## src/rtl/riscv_trap_pkg.sv

```systemverilog
// Shared definitions for the supervisor trap unit: CSR addresses, CSR op
// encodings, exception cause codes, sstatus bit positions and FSM states.
package riscv_trap_pkg;

  localparam logic [11:0] CSR_SSTATUS  = 12'h100;
  localparam logic [11:0] CSR_STVEC    = 12'h105;
  localparam logic [11:0] CSR_SSCRATCH = 12'h140;
  localparam logic [11:0] CSR_SEPC     = 12'h141;
  localparam logic [11:0] CSR_SCAUSE   = 12'h142;
  localparam logic [11:0] CSR_TRAPCNT  = 12'h5C0;

  localparam logic [1:0] CSR_OP_NONE = 2'b00;
  localparam logic [1:0] CSR_OP_RW   = 2'b01;
  localparam logic [1:0] CSR_OP_RS   = 2'b10;
  localparam logic [1:0] CSR_OP_RC   = 2'b11;

  localparam logic [31:0] ILLEGAL_INSTRUCTION = 32'd2;
  localparam logic [31:0] MEMORY_VIOLATION    = 32'd5;

  localparam int SIE  = 1;
  localparam int SPIE = 5;

  // Only SIE and SPIE exist in sstatus; everything else is hardwired to 0.
  localparam logic [63:0] SSTATUS_MASK = (64'd1 << SIE) | (64'd1 << SPIE);

  typedef enum logic [1:0] {
    ST_IDLE     = 2'd0,
    ST_FLUSH    = 2'd1,
    ST_REDIRECT = 2'd2
  } trap_state_e;

endpackage

```

## src/rtl/supervisor_csr_file.sv

```systemverilog
// Supervisor trap CSR storage: combinational read mux and illegal decode,
// CSR-instruction write ops, and the hardware updates for trap entry and SRET.
module supervisor_csr_file
  import riscv_trap_pkg::*;
#(
  parameter logic [63:0] RESET_STVEC = 64'h0000_0000_0000_0100
) (
  input  logic        clk,
  input  logic        reset,
  input  logic        csr_en_i,
  input  logic [1:0]  csr_op_i,
  input  logic [11:0] csr_addr_i,
  input  logic [63:0] csr_wdata_i,
  input  logic        wr_block_i,
  input  logic        trap_take_i,
  input  logic [31:0] trap_cause_i,
  input  logic [63:0] trap_epc_i,
  input  logic        sret_take_i,
  output logic [63:0] csr_rdata_o,
  output logic        csr_illegal_o,
  output logic [63:0] stvec_o,
  output logic [63:0] sepc_o
);

  logic [63:0] sstatus_q, sstatus_d;
  logic [63:0] stvec_q, stvec_d;
  logic [63:0] sscratch_q, sscratch_d;
  logic [63:0] sepc_q, sepc_d;
  logic [63:0] scause_q, scause_d;
  logic [63:0] trapcnt_q, trapcnt_d;

  logic        addr_known;
  logic        wr_en;
  logic [63:0] op_result;

  always_comb begin
    addr_known  = 1'b1;
    csr_rdata_o = '0;
    case (csr_addr_i)
      CSR_SSTATUS:  csr_rdata_o = sstatus_q;
      CSR_STVEC:    csr_rdata_o = stvec_q;
      CSR_SSCRATCH: csr_rdata_o = sscratch_q;
      CSR_SEPC:     csr_rdata_o = sepc_q;
      CSR_SCAUSE:   csr_rdata_o = scause_q;
      CSR_TRAPCNT:  csr_rdata_o = trapcnt_q;
      default:      addr_known  = 1'b0;
    endcase
  end

  // Any op other than NONE counts as a write, so it is illegal on trap_count.
  assign csr_illegal_o = csr_en_i &&
                         (!addr_known ||
                          (csr_addr_i == CSR_TRAPCNT && csr_op_i != CSR_OP_NONE));

  assign wr_en = csr_en_i && (csr_op_i != CSR_OP_NONE) && !csr_illegal_o && !wr_block_i;

  always_comb begin
    case (csr_op_i)
      CSR_OP_RW: op_result = csr_wdata_i;
      CSR_OP_RS: op_result = csr_rdata_o | csr_wdata_i;
      CSR_OP_RC: op_result = csr_rdata_o & ~csr_wdata_i;
      default:   op_result = csr_rdata_o;
    endcase
  end

  always_comb begin
    sstatus_d  = sstatus_q;
    stvec_d    = stvec_q;
    sscratch_d = sscratch_q;
    sepc_d     = sepc_q;
    scause_d   = scause_q;
    trapcnt_d  = trapcnt_q;

    if (trap_take_i) begin
      sepc_d          = trap_epc_i;
      scause_d        = {32'b0, trap_cause_i};
      sstatus_d[SPIE] = sstatus_q[SIE];
      sstatus_d[SIE]  = 1'b0;
      trapcnt_d       = trapcnt_q + 64'd1;
    end else if (sret_take_i) begin
      sstatus_d[SIE]  = sstatus_q[SPIE];
      sstatus_d[SPIE] = 1'b1;
    end else if (wr_en) begin
      case (csr_addr_i)
        CSR_SSTATUS:  sstatus_d  = op_result & SSTATUS_MASK;
        CSR_STVEC:    stvec_d    = {op_result[63:2], 2'b00};
        CSR_SSCRATCH: sscratch_d = op_result;
        CSR_SEPC:     sepc_d     = {op_result[63:2], 2'b00};
        CSR_SCAUSE:   scause_d   = {1'b0, op_result[62:0]};
        default:      ;
      endcase
    end
  end

  always_ff @(posedge clk or posedge reset) begin
    if (reset) begin
      sstatus_q  <= '0;
      stvec_q    <= RESET_STVEC;
      sscratch_q <= '0;
      sepc_q     <= '0;
      scause_q   <= '0;
      trapcnt_q  <= '0;
    end else begin
      sstatus_q  <= sstatus_d;
      stvec_q    <= stvec_d;
      sscratch_q <= sscratch_d;
      sepc_q     <= sepc_d;
      scause_q   <= scause_d;
      trapcnt_q  <= trapcnt_d;
    end
  end

  assign stvec_o = stvec_q;
  assign sepc_o  = sepc_q;

endmodule

```

## src/rtl/supervisor_trap_unit.sv

```systemverilog
// Supervisor trap sequencer: accepts exceptions and SRET, flushes the pipeline
// for FLUSH_CYCLES cycles, then presents a valid/ready redirect to IF.
module supervisor_trap_unit
  import riscv_trap_pkg::*;
#(
  parameter logic [63:0] RESET_STVEC  = 64'h0000_0000_0000_0100,
  parameter int          FLUSH_CYCLES = 2
) (
  input  logic        clk,
  input  logic        reset,
  input  logic        exc_valid,
  input  logic [31:0] exc_cause,
  input  logic [63:0] exc_epc,
  input  logic        sret_valid,
  input  logic        csr_en,
  input  logic [1:0]  csr_op,
  input  logic [11:0] csr_addr,
  input  logic [63:0] csr_wdata,
  output logic [63:0] csr_rdata,
  output logic        csr_illegal,
  output logic        flush,
  output logic        redirect_valid,
  output logic [63:0] redirect_pc,
  input  logic        redirect_ready,
  output logic        trap_busy
);

  // Redirect handshake: redirect_valid/redirect_pc are held stable from the
  // first REDIRECT cycle until an edge where redirect_ready is sampled high;
  // that edge completes the transfer and returns the FSM to IDLE.

  trap_state_e state_q;
  logic [3:0]  flush_cnt_q;
  logic        flush_q;
  logic        redirect_valid_q;
  logic [63:0] target_q;

  logic        trap_take;
  logic        sret_take;
  logic [63:0] stvec_val;
  logic [63:0] sepc_val;

  assign trap_take = (state_q == ST_IDLE) && exc_valid;
  assign sret_take = (state_q == ST_IDLE) && sret_valid && !exc_valid;
  assign trap_busy = (state_q != ST_IDLE);

  supervisor_csr_file #(
    .RESET_STVEC (RESET_STVEC)
  ) u_csr (
    .clk           (clk),
    .reset         (reset),
    .csr_en_i      (csr_en),
    .csr_op_i      (csr_op),
    .csr_addr_i    (csr_addr),
    .csr_wdata_i   (csr_wdata),
    // SRET also swallows a same-cycle CSR write so sstatus has one writer.
    .wr_block_i    (trap_busy | trap_take | sret_take),
    .trap_take_i   (trap_take),
    .trap_cause_i  (exc_cause),
    .trap_epc_i    (exc_epc),
    .sret_take_i   (sret_take),
    .csr_rdata_o   (csr_rdata),
    .csr_illegal_o (csr_illegal),
    .stvec_o       (stvec_val),
    .sepc_o        (sepc_val)
  );

  always_ff @(posedge clk or posedge reset) begin
    if (reset) begin
      state_q          <= ST_IDLE;
      flush_cnt_q      <= '0;
      flush_q          <= 1'b0;
      redirect_valid_q <= 1'b0;
      target_q         <= '0;
    end else begin
      case (state_q)
        ST_IDLE: begin
          if (trap_take || sret_take) begin
            state_q     <= ST_FLUSH;
            flush_q     <= 1'b1;
            flush_cnt_q <= 4'(FLUSH_CYCLES - 1);
            target_q    <= trap_take ? stvec_val : sepc_val;
          end
        end
        ST_FLUSH: begin
          if (flush_cnt_q == 4'd0) begin
            state_q          <= ST_REDIRECT;
            flush_q          <= 1'b0;
            redirect_valid_q <= 1'b1;
          end else begin
            flush_cnt_q <= flush_cnt_q - 4'd1;
          end
        end
        ST_REDIRECT: begin
          if (redirect_ready) begin
            state_q          <= ST_IDLE;
            redirect_valid_q <= 1'b0;
          end
        end
        default: begin
          state_q          <= ST_IDLE;
          flush_q          <= 1'b0;
          redirect_valid_q <= 1'b0;
        end
      endcase
    end
  end

  assign flush          = flush_q;
  assign redirect_valid = redirect_valid_q;
  assign redirect_pc    = target_q;

endmodule

```

## config.mk

```make
export PLATFORM = ihp-sg13g2
export DESIGN_NAME = supervisor_trap_unit
export DESIGN_NICKNAME = d
export VERILOG_FILES = /design/src/rtl/riscv_trap_pkg.sv /design/src/rtl/supervisor_csr_file.sv /design/src/rtl/supervisor_trap_unit.sv
export SDC_FILE = /design/constraint.sdc
export NUM_CORES = 1
export LEC_CHECK = 0
export BUFFER_PORTS_ARGS = -buffer_cell sg13g2_buf_4
export CORE_UTILIZATION = 45
export DETAILED_ROUTE_END_ITERATION = 7
export PLACE_DENSITY = 0.65
export SYNTH_ARGS = -nofsm -noshare
export SYNTH_HDL_FRONTEND = slang
export SYNTH_SLANG_ARGS = --single-unit
```

## constraint.sdc

```tcl
create_clock -name clk -period 25.5 [get_ports clk]
set_input_delay 3.825 -clock clk [delete_from_list [all_inputs] [get_ports clk]]
set_output_delay 3.825 -clock clk [all_outputs]
set_load 0.05 [all_outputs]
```

After elaboration in Yosys (flattened, before gate mapping)
Cells that the tools add are included.

Flip-flop bits (word level): 392. Bits in latches: 0. Bits in writable memories: 0. Memory bits (read-only): 0. Output and inout port bits: 132. Memories: 0.

Add/subtract/negate cells: 2. $mul: 0. Div/mod/pow operators: 0. Magnitude comparators: 0. Eq/ne operators: 16. Shifts and indexed selects: 0. Multiplexer cells: 31. Bitwise operators: 9. Reduce and logical (&&, ||, !) cells: 35.

Operator list (number): two-way mux 64 bit (9); one-hot mux 64 bit (6 select lines) (1); one-hot mux 64 bit (3 select lines) (1); adder 64 x 1 -> 64 bit (second input constant) (1); AND 64 bit (1); inverter 64 bit (1); OR 64 bit (1); equality test 12 x 9 -> 1 bit (second input constant) (5); AND reduction 3 bit (6); equality test 12 x 11 -> 1 bit (second input constant) (1); two-way mux 6 bit (2); nonzero test 2 bit (6); two-way mux 1 bit (9); logical AND 1 bit (8); two-way mux 4 bit (2); inequality test 2 bit (second input constant) (4); one-hot mux 4 bit (2 select lines) (1); AND reduction 4 bit (2); equality test 2 bit (second input constant) (3); two-way mux 2 bit (3); one-hot mux 1 bit (3 select lines) (2); one-hot mux 2 bit (3 select lines) (1); nonzero test 3 bit (2); OR reduction 6 bit (1); other kinds (10) (20).

Longest topological paths before layout
Gate-level depths: netlist of run 1.

Word-level depth: 12. Depth in mapped cells: 12.

Hierarchy
A second synthesis of run 1 with hierarchy kept.

Cell total of the unflattened synthesis: 2687. Area total of the unflattened synthesis: 42554.0 um2.

By module, submodules not included: supervisor_csr_file (instances 1, cells an instance 2419, area each 36042.3 um2, seq. area each 15627.4 um2); supervisor_trap_unit (instances 1, cells an instance 268, area each 6511.7 um2, seq. area each 3527.2 um2).

Least setup slack after synthesis of run 1
OpenSTA, ideal clock, no wires.

Path kind: in2out. Start: input csr_addr[10]. End: output csr_rdata[33]. Arrival time: 5.034 ns. Data required time: 21.675 ns. Slack: 16.641 ns. Stages on the path: 6. Path buffers: 2. Path through: or4_1 > buf_4 > nor4_2 > buf_8 > a22oi_1 > o21ai_1.

Word-level cells in the longest chain between the ends: 2.

RTL lines: start, declared (line supervisor_trap_unit.sv:17) `input logic [11:0] csr_addr,`; equality test 12 x 11 -> 1 bit / equality test 12 x 9 -> 1 bit (equally long branches) (line supervisor_csr_file.sv:39) `case (csr_addr_i)`; one-hot mux 64 bit (6 select lines) (*) (line supervisor_csr_file.sv:39); end, declared (line supervisor_trap_unit.sv:19) `output logic [63:0] csr_rdata,`.

Mark *: on every way between the ends. The rest lies on a longest branch, timed or not.

Worst setup path in the final report of run 1
Start: input csr_addr[10]. End: output csr_rdata[61].

Same word-level chain as after synthesis.

==> flow_summary.toml, run 1 <==
[status]
run_status = "completed"

[synth]
yosys.area.top_type_share_pct = 44.3
synth_cell_types = 35
avgSynthCellArea_um2 = 14.9
synth_common_cells = "391 x sg13g2_dfrbpq_1, 362 x sg13g2_o21ai_1, 323 x sg13g2_a22oi_1"
synth_nets = 3082
netlist_top_cells_area = "sg13g2_dfrbpq_1 44%, sg13g2_a22oi_1 8.1%, sg13g2_o21ai_1 7.6%"
ys_ff_latch = 391
yosysSeqAreaShare_pct = 44.3
netlist_instances = 2902
synth.cell_area_mm2 = 0.0433
ys_warns = 1
yosysTopAreaCell = "sg13g2_dfrbpq_1"
post-synth-top-count-cell = "sg13g2_dfrbpq_1"
synth_ff_type = "sg13g2_dfrbpq_1"

[final_layout]
layout.area.seq_mm2 = 0.0192
layout.filler_cells = 5309
area_delta_synth_final_pct = 15.7
layout-drive-gt1-share_pct = 11.8
final_nets = 3439
area_taken_by_multi_input_logic_gates_mm2 = 0.0200
antennaDiodeCount = 0

[floorplanning]
initial_utilization_pct = 45.7
well_tap_count = 0
dieHeight_um = 345
io_pins = 312
core_area_mm2 = 0.0948
die_width_um = 345
floorplan.rows = 81
fp.dieArea_mm2 = 0.119

[drt]
metal4_wirelength_um = 10400
totalWireLength_um = 128000
post_drt_via_cell_ratio = 7.55
routedLengthmetal2_um = 59800
drt_iter0_markers = 2062
detailroute.wirelength.metal3_um = 57700
first_pass_iters = 5
remaining_drc_errors = 0
drt.antenna.violating_nets = 0
vias = 24700
routed_wire_length_per_instance_um = 39.3

[worst_setup_path]
worst_path_dominant_cell_family = "buffers and inverters"
cell_repeated_most_along_the_worst_path = "sg13g2_buf_1"
critical_path_cell_with_the_highest_stage_delay = "sg13g2_nor4_1"
path_cells = "buf_4, nor4_1, buf_1, buf_1, buf_1, buf_1, buf_1, and2_1, a22oi_1, o21ai_1, buf_4"
cp-start-kind = "input pin"
path_max_fanout = 8
path_buf_inv = 7
timing.setup.critical_path_class = "input pin to output pin"
cp.arrival_ns = 6.22
max_stage_delay_ns = 0.53
crit_required_ns = 21.67
end_kind = "output pin"

[worst_hold_path]
min_path_type = "flip-flop to flip-flop"

[sta]
setup-tns-final_ns = 0
hold_violations = 0
final.min_clock_period_ns = 10.04
hold-worst-slack_ns = 0.284
finalMaxSlewViolations = 0
tightest_slew_margin_relative_to_the_limit_pct = 66.4
drv_fanout = 0
finClkSkew_ns = 0.0132
fmax_mhz = 99.6
timing.final.crit_share_pct = 39.4
setup_viol = 0
unrepaired_setup_endpoints_after_global_routing = "false"
worst_slew_pin_slew_ns = 0.842

[place]
gp_routability_congestion = 0.580
place_hpwl_um = 103000
buffers_on_ports = 311

[clock_tree]
path_clk_slew_ns = 0.03
clk_root_buffer_cell = "sg13g2_buf_16"
postCtsHoldBufs = 0
cts_num_sinks = 391
cts_max_level = 3
tritoncts = "built"
cts_inserted_buffers = 58
post_cts_sizing_count = 0
clkLatencyLatePin_ns = 0.30
post-cts-setup-buffer-count = 0
ctsLongestPathBuffers = 3

[grt]
via_count_of_the_first_global_routing_pass = 23800
grt_remaining_overflow = 0
grt_antenna_before_repair = 0
gr-usage-all-layers_pct = 13.6
pin_count_of_the_biggest_net_entering_global_routing = 9
grt_first_pass_wirelength_um = 186000

[power]
power-per-cell-area_mw_per_mm2 = 39.7
vdd.ir_drop.worst_mv = 0.773
total_power_uw = 1990
p_leak_uw = 3.11

[run]
drv.max_cap_violation_count = 0
metrics by stage:
stage               setup WS, ns  instances  instance area [um2]  utilization, %
floorplan                  14.89       2902                43300               -
global placement           15.56       3199                47100            49.7
detailed placement         15.46       3199                47100            49.7
CTS                        15.45       3265                50100            52.8
global route               15.27       3265                50100            52.8
finish                     15.46       3265                50100            52.8
sequential cells by signal (all words and copies together), names as in the netlist:
| name | cells |
|---|---|
| u_csr.stvec_o | 62 |
| flush_cnt_q | 4 |
| state_q | 2 |
| u_csr.sscratch_q | 64 |
| u_csr.scause_q | 63 |
| u_csr.sepc_o | 64 |
| redirect_pc | 64 |
| u_csr.trapcnt_q | 64 |
| u_csr.sstatus_q | 2 |
| redirect_valid | 1 |
| flush | 1 |
where the power goes:
part	switching [uW]	total (uW)	internal, uW
Combinational	254	399	144
Sequential	57.9	1020	963
Clock	196	569	370
Total	508	1990	1480
tightest hold or removal path: stages, from the launching register on:
cell             delay [ns]
sg13g2_dfrbpq_1        0.18
sg13g2_nand2_1         0.04
sg13g2_o21ai_1         0.04
worst paths after layout:
check | startpoint | to | slack (ns) | depth (start not counted)
worst max-delay path | csr_addr[10] | csr_rdata[61] | 15.46 | 11
worst min-delay path | redirect_pc[32] | redirect_pc[32] | 0.28 | 2
worst max register to register | state_q[1] | u_csr.sepc_o[46] | 22.79 | 9
worst min register to register | redirect_pc[32] | redirect_pc[32] | 0.28 | 2
max in group asynchronous | reset | redirect_pc[48] | 20.11 | 9
min in group asynchronous | reset | u_csr.sscratch_q[52] | 4.00 | 3
kinds of logic (layout without fill, tap and decap cells):
logic type	count (synthesis)	in the layout	synth area share (%)
XOR/XNOR	67	67	2.25
AO/OA/AOI/OAI	856	856	20.3
AND/OR/NAND/NOR	1028	1028	22.3
multiplexers	30	30	1.26
buffers and inverters	530	893	9.61
flip-flops	391	391	44.3
metal layers:
| metal | share of wire, % | GRT usage, % |
|---|---|---|
| Metal3 | 45 | 22.2 |
| Metal2 | 47 | 31.7 |
| Metal5 | 0.15 | 0 |
| Metal4 | 8.2 | 1.40 |
layout by cell type (no fill, tap or decap):
cell type and n:
sg13g2_xor2_1 16, sg13g2_dfrbpq_1 391, sg13g2_inv_4 1, sg13g2_o21ai_1 362, sg13g2_nor2_1 90, sg13g2_nand2_1 294
sg13g2_nor4_1 126, sg13g2_inv_1 142, sg13g2_nor3_1 10, sg13g2_a21o_1 36, sg13g2_or2_1 6, sg13g2_nand2_2 1
sg13g2_or3_1 1, sg13g2_or4_1 2, sg13g2_and3_1 39, sg13g2_buf_16 65, sg13g2_and4_1 56, sg13g2_a22oi_1 323
sg13g2_buf_4 311, sg13g2_buf_1 374, sg13g2_nor2b_1 4, sg13g2_nand3_1 130, sg13g2_mux2_1 30, sg13g2_nand3b_1 32
sg13g2_and2_1 123, sg13g2_xnor2_1 51, sg13g2_a21oi_1 76, sg13g2_nor2_2 1, sg13g2_nand2b_1 28, sg13g2_nor4_2 4
sg13g2_a221oi_1 59, sg13g2_nor3_2 3, sg13g2_nand4_1 78
final cells by class:
class | count | area share [%]
clock inverter | 1 | 0.0109
sequential | 391 | 38.2
inverter | 142 | 1.55
multi-input combinational | 1981 | 39.9
timing repair buffer | 685 | 14.4
clock buffer | 65 | 5.89
Note: power is estimated with default switching activity, not from simulation.
==> run 2: changes to the inputs <==
--- a/config.mk
+++ b/config.mk
@@ -5,10 +5,11 @@
 export SDC_FILE = /design/constraint.sdc
 export NUM_CORES = 1
 export LEC_CHECK = 0
+export ABC_AREA = 1
 export BUFFER_PORTS_ARGS = -buffer_cell sg13g2_buf_4
 export CORE_UTILIZATION = 45
 export DETAILED_ROUTE_END_ITERATION = 7
-export PLACE_DENSITY = 0.65
+export PLACE_DENSITY = 0.69
 export SYNTH_ARGS = -nofsm -noshare
 export SYNTH_HDL_FRONTEND = slang
 export SYNTH_SLANG_ARGS = --single-unit
==> constraint.sdc (replaced) <==
create_clock -name clk -period 8.2 [get_ports clk]
set_input_delay 1.23 -clock clk [delete_from_list [all_inputs] [get_ports clk]]
set_output_delay 1.23 -clock clk [all_outputs]
set_load 0.05 [all_outputs]
==> flow_summary.toml, run 2 <==
[synth]
synth_ff_type = "sg13g2_dfrbpq_1"
ys_ff_latch = 391
ys_warns = 1
post-synth-top-count-cell = "sg13g2_nand2_1"
yosys.area.top_type_share_pct = 49.3
synth.cell_area_mm2 = 0.0388
synth_common_cells = "932 x sg13g2_nand2_1, 391 x sg13g2_dfrbpq_1, 169 x sg13g2_nand3_1"
yosysTopAreaCell = "sg13g2_dfrbpq_1"
netlist_instances = 2643
synth_cell_types = 33
avgSynthCellArea_um2 = 14.7
yosysSeqAreaShare_pct = 49.3
netlist_top_cells_area = "sg13g2_dfrbpq_1 49%, sg13g2_nand2_1 17%, sg13g2_a22oi_1 4.2%"
synth_nets = 2823

[clock_tree]
clkLatencyLatePin_ns = 0.29
ctsLongestPathBuffers = 3
cts_max_level = 3
postCtsHoldBufs = 0
post_cts_sizing_count = 0
cts_inserted_buffers = 58
tritoncts = "built"
post-cts-setup-buffer-count = 0
cts_num_sinks = 391
path_clk_slew_ns = 0.03
clk_root_buffer_cell = "sg13g2_buf_16"

[floorplanning]
die_width_um = 329
well_tap_count = 0
io_pins = 312
fp.dieArea_mm2 = 0.108
core_area_mm2 = 0.0854
initial_utilization_pct = 45.5
dieHeight_um = 329
floorplan.rows = 77

[drt]
routed_wire_length_per_instance_um = 34.5
metal4_wirelength_um = 6530
drt_iter0_markers = 1400
remaining_drc_errors = 0
vias = 20200
detailroute.wirelength.metal3_um = 49100
drt.antenna.violating_nets = 0
routedLengthmetal2_um = 50800
first_pass_iters = 5
post_drt_via_cell_ratio = 6.54
totalWireLength_um = 107000

[worst_setup_path]
cp-start-kind = "input pin"
timing.rr.end = "u_csr.sscratch_q[56]"
setup.reg_to_reg.worst_slack_ns = 5.22
max_stage_delay_ns = 0.45
path_cells = "buf_4, nor2_2, nand3_1, nor2_2, nand3_1, inv_8, buf_1, buf_1, buf_1, buf_1, nand2_1, nand3_1, buf_4"
path_max_fanout = 8
crit_required_ns = 6.97
end_kind = "output pin"
critical_path_cell_with_the_highest_stage_delay = "sg13g2_nand3_1"
cell_repeated_most_along_the_worst_path = "sg13g2_buf_1"
cp.arrival_ns = 3.56
regToRegStartpoint = "state_q[0]"
r2r.worst_path.cells = 12
timing.setup.critical_path_class = "input pin to output pin"

[power]
p_leak_uw = 2.76
power-per-cell-area_mw_per_mm2 = 137
vdd.ir_drop.worst_mv = 3.23

[worst_hold_path]
whs_path_depth = 2
hold-path-endpoint = "flush_cnt_q[3]"
min_path_type = "flip-flop to flip-flop"
hold_start = "flush_cnt_q[3]"

[sta]
worst_slew_pin_slew_ns = 0.545
finClkSkew_ns = 0.00643
setup_viol = 0
setup-tns-final_ns = 0
drv_fanout = 0
unrepaired_setup_endpoints_after_global_routing = "false"
finalMaxSlewViolations = 0
final.min_clock_period_ns = 4.79
fmax_mhz = 209
tightest_slew_margin_relative_to_the_limit_pct = 78.3
hold_violations = 0
timing.final.crit_share_pct = 58.4

[place]
gp_routability_congestion = 0.544
detailed_place.area_mm2 = 0.0429
buffers_on_ports = 311
place_hpwl_um = 84100

[final_layout]
final_nets = 3262
layout.filler_cells = 4782
layout_common_cells = "932 x sg13g2_nand2_1, 391 x sg13g2_dfrbpq_1, 311 x sg13g2_buf_4"
antennaDiodeCount = 0
area_delta_synth_final_pct = 18.1
finish.instance_area_mm2 = 0.0459
layout.cells.most_common = "sg13g2_nand2_1"
layout-drive-gt1-share_pct = 15.6

[grt]
via_count_of_the_first_global_routing_pass = 20400
grt_first_pass_wirelength_um = 157000
grt_antenna_before_repair = 0
grt_remaining_overflow = 0
pin_count_of_the_biggest_net_entering_global_routing = 9
gr-usage-all-layers_pct = 12.6

[run]
drv.max_cap_violation_count = 0

[status]
run_status = "completed"
## run 2: changes by cell type in the layout (fill, tap and decap cells not counted), moves of 71 or more
cell	change
sg13g2_and2_1	-107
sg13g2_buf_1	-113
sg13g2_nor4_1	-123
sg13g2_nand2_1	+638
sg13g2_nor2_1	+71
sg13g2_a22oi_1	-173
sg13g2_o21ai_1	-284
## run 2: cell families after synthesis
| kind of cell | synth area share [%] |
|---|---|
| XOR/XNOR | 1.94 |
| buffers and inverters | 8.03 |
| flip-flops | 49.3 |
| multiplexers | 0.794 |
| AO/OA/AOI/OAI | 9.43 |
| AND/OR/NAND/NOR | 30.5 |
## run 2: stage by stage
| stage | hold WS, ns | total power, uW | utilization (%) | instances | worst slack, ns |
|---|---|---|---|---|---|
| floorplan | 0.246 | 4110 | - | 2643 | 0.184 |
| global placement | 0.259 | 4540 | 50.3 | 3022 | 3.54 |
| detailed placement | 0.261 | 4570 | 50.3 | 3022 | 3.44 |
| CTS | 0.268 | 6290 | 53.7 | 3088 | 3.42 |
| global route | 0.279 | 6500 | 53.7 | 3088 | 3.22 |
| finish | 0.267 | 6300 | 53.7 | 3088 | 3.41 |
## run 2: metal layers
layer	up-vias	global-route usage, %	part of all wire [%]
Metal1	9781	-	-
Metal2	9588	30.1	48
Metal3	825	20.7	46
Metal4	12	0.570	6.1
Metal5	-	0	0.060
## run 2: area by class of cell
| class | instances | area [um2] | area share [%] |
|---|---|---|---|
| sequential | 391 | 19200 | 41.8 |
| multi-input combinational | 1924 | 16600 | 36.1 |
| timing repair buffer | 572 | 6410 | 14.0 |
| clock buffer | 65 | 2950 | 6.43 |
| inverter | 135 | 773 | 1.69 |
| clock inverter | 1 | 5.44 | 0.0119 |
## run 2: how the worst max path moves through the flow
stage	from	slack, ns	cells past startpoint	endpoint
floorplan	reset	0.18	1	flush
global placement	csr_addr[11]	3.54	13	csr_rdata[35]
finish	csr_addr[11]	3.41	13	csr_rdata[36]
CTS	csr_addr[11]	3.42	13	csr_rdata[36]
global route	csr_addr[11]	3.22	13	csr_rdata[32]
detailed placement	csr_addr[11]	3.44	13	csr_rdata[36]
## run 2: where the power goes
part	internal (uW)	switching (uW)
Clock	1150	594
Sequential	3130	199
Combinational	424	796
Total	4710	1590
## run 2: worst max-delay path: cells and delay by family
family,cells,cell delay (ns)
buffers and inverters,7,1.21
and+or+nand+nor,6,1.12
==> run 3: changes to the inputs <==
==> constraint.sdc (replaced) <==
create_clock -name clk -period 4.2 [get_ports clk]
set_input_delay 0.63 -clock clk [delete_from_list [all_inputs] [get_ports clk]]
set_output_delay 0.63 -clock clk [all_outputs]
set_load 0.05 [all_outputs]
==> flow_summary.toml, run 3 (synthesized netlist as in run 2, its figures left out) <==
[drt]
totalWireLength_um = 106000
post_drt_via_cell_ratio = 6.56
routedLengthmetal2_um = 51400
vias = 20300
detailroute.wirelength.metal3_um = 48700
remaining_drc_errors = 0
drt_iter0_markers = 1439
first_pass_iters = 5
metal4_wirelength_um = 6130
drt.antenna.violating_nets = 0
routed_wire_length_per_instance_um = 34.4

[grt]
gr-usage-all-layers_pct = 12.6
grt_remaining_overflow = 0
via_count_of_the_first_global_routing_pass = 19800
pin_count_of_the_biggest_net_entering_global_routing = 9
grt_antenna_before_repair = 0
grt_first_pass_wirelength_um = 156000

[floorplanning]
fp.dieArea_mm2 = 0.108
core_area_mm2 = 0.0854
well_tap_count = 0
io_pins = 312
floorplan.rows = 77
dieHeight_um = 329
die_width_um = 329
initial_utilization_pct = 45.5

[sta]
hold-worst-slack_ns = 0.273
tightest_slew_margin_relative_to_the_limit_pct = 78.7
timing.final.crit_share_pct = 78.6
drv_fanout = 0
finalMaxSlewViolations = 0
setup-tns-final_ns = 0
worst_slew_pin_slew_ns = 0.535
setup_viol = 0
finClkSkew_ns = 0.0103
final.min_clock_period_ns = 3.30
fmax_mhz = 303
hold_violations = 0
postLayoutSetupSlackWorst_ns = 0.900
unrepaired_setup_endpoints_after_global_routing = "false"

[final_layout]
final_nets = 3267
layout_common_cells = "932 x sg13g2_nand2_1, 391 x sg13g2_dfrbpq_1, 311 x sg13g2_buf_4"
antennaDiodeCount = 0
layout.cells.most_common = "sg13g2_nand2_1"
layout.filler_cells = 4764
finish.instance_area_mm2 = 0.0459
stdcell_count = 3093
layout-drive-gt1-share_pct = 15.7
area_delta_synth_final_pct = 18.2

[place]
gp_routability_congestion = 0.552
dpl_worst_slack_ns = 0.968
place_hpwl_um = 85100
detailed_place.area_mm2 = 0.0429
buffers_on_ports = 311
dpl.cell_count = 3027

[clock_tree]
post_cts_sizing_count = 0
path_clk_slew_ns = 0.03
post-cts-setup-buffer-count = 0
cts_inserted_buffers = 58
ctsLongestPathBuffers = 3
postCtsHoldBufs = 0
cts_num_sinks = 391
cts_max_level = 3
clkLatencyLatePin_ns = 0.29
tritoncts = "built"
clk_root_buffer_cell = "sg13g2_buf_16"

[status]
run_status = "completed"

[worst_setup_path]
cp.arrival_ns = 2.67
cp-start-kind = "input pin"
path_max_fanout = 8
end_kind = "output pin"
timing.setup.critical_path_class = "input pin to output pin"
crit_required_ns = 3.57

[power]
p_leak_uw = 2.77
power-per-cell-area_mw_per_mm2 = 267
vdd.ir_drop.worst_mv = 18.4

[run]
drv.max_cap_violation_count = 0

[worst_hold_path]
min_path_type = "flip-flop to flip-flop"
## run 3: changes by cell type in the layout (fill, tap and decap cells not counted)
cell | before | now
sg13g2_buf_1 | 261 | 265
sg13g2_buf_2 | 0 | 1
sg13g2_inv_1 | 129 | 128
sg13g2_inv_2 | 4 | 5
## run 3: stage by stage
step,power [uW],utilization (%)
2_1_floorplan,7950,-
3_3_place_gp,8850,50.3
3_5_place_dp,8900,50.3
4_1_cts,12300,53.8
5_1_grt,12700,53.8
6_report,12300,53.8
## run 3: final cells by class
cell class | instances | area, um2 | share of cell area [%]
inverter | 135 | 775 | 1.69
multi-input combinational | 1924 | 16600 | 36.1
timing repair buffer | 577 | 6450 | 14.0
clock buffer | 65 | 2950 | 6.42
sequential | 391 | 19200 | 41.7
clock inverter | 1 | 5.44 | 0.0119
## run 3: worst paths after layout
| kind | from | end | slack, ns | cells past startpoint |
|---|---|---|---|---|
| worst max-delay path | csr_addr[11] | csr_rdata[14] | 0.90 | 12 |
| worst min-delay path | flush_cnt_q[3] | flush_cnt_q[3] | 0.27 | 2 |
| worst max register to register | state_q[0] | u_csr.scause_q[11] | 1.74 | 12 |
| worst min register to register | flush_cnt_q[3] | flush_cnt_q[3] | 0.27 | 2 |
| max in group asynchronous | reset | u_csr.sepc_o[21] | 2.41 | 7 |
| min in group asynchronous | reset | u_csr.scause_q[0] | 0.84 | 3 |
## run 3: critical path: stages
cell and delay (ns):
sg13g2_buf_4 0.06, sg13g2_nor2_2 0.13, sg13g2_nand3_1 0.21, sg13g2_nor2_2 0.24, sg13g2_nand3_1 0.29, sg13g2_inv_8 0.09
sg13g2_buf_1 0.25, sg13g2_buf_1 0.25, sg13g2_buf_1 0.22, sg13g2_nand2_1 0.08, sg13g2_nand4_1 0.07, sg13g2_buf_4 0.16
## run 3: power breakdown
part | total, uW | internal [uW] | switching, uW
combinational | 2370 | 831 | 1530
clock | 3390 | 2250 | 1150
sequential | 6520 | 6120 | 398
## run 3: layer usage
metal | vias to the layer above | share of wire (%) | GRT usage [%]
Metal1 | 9792 | - | -
Metal2 | 9655 | 48 | 30.4
Metal5 | - | 0.13 | 0
Metal4 | 15 | 5.8 | 0.185
Metal3 | 839 | 46 | 20.5
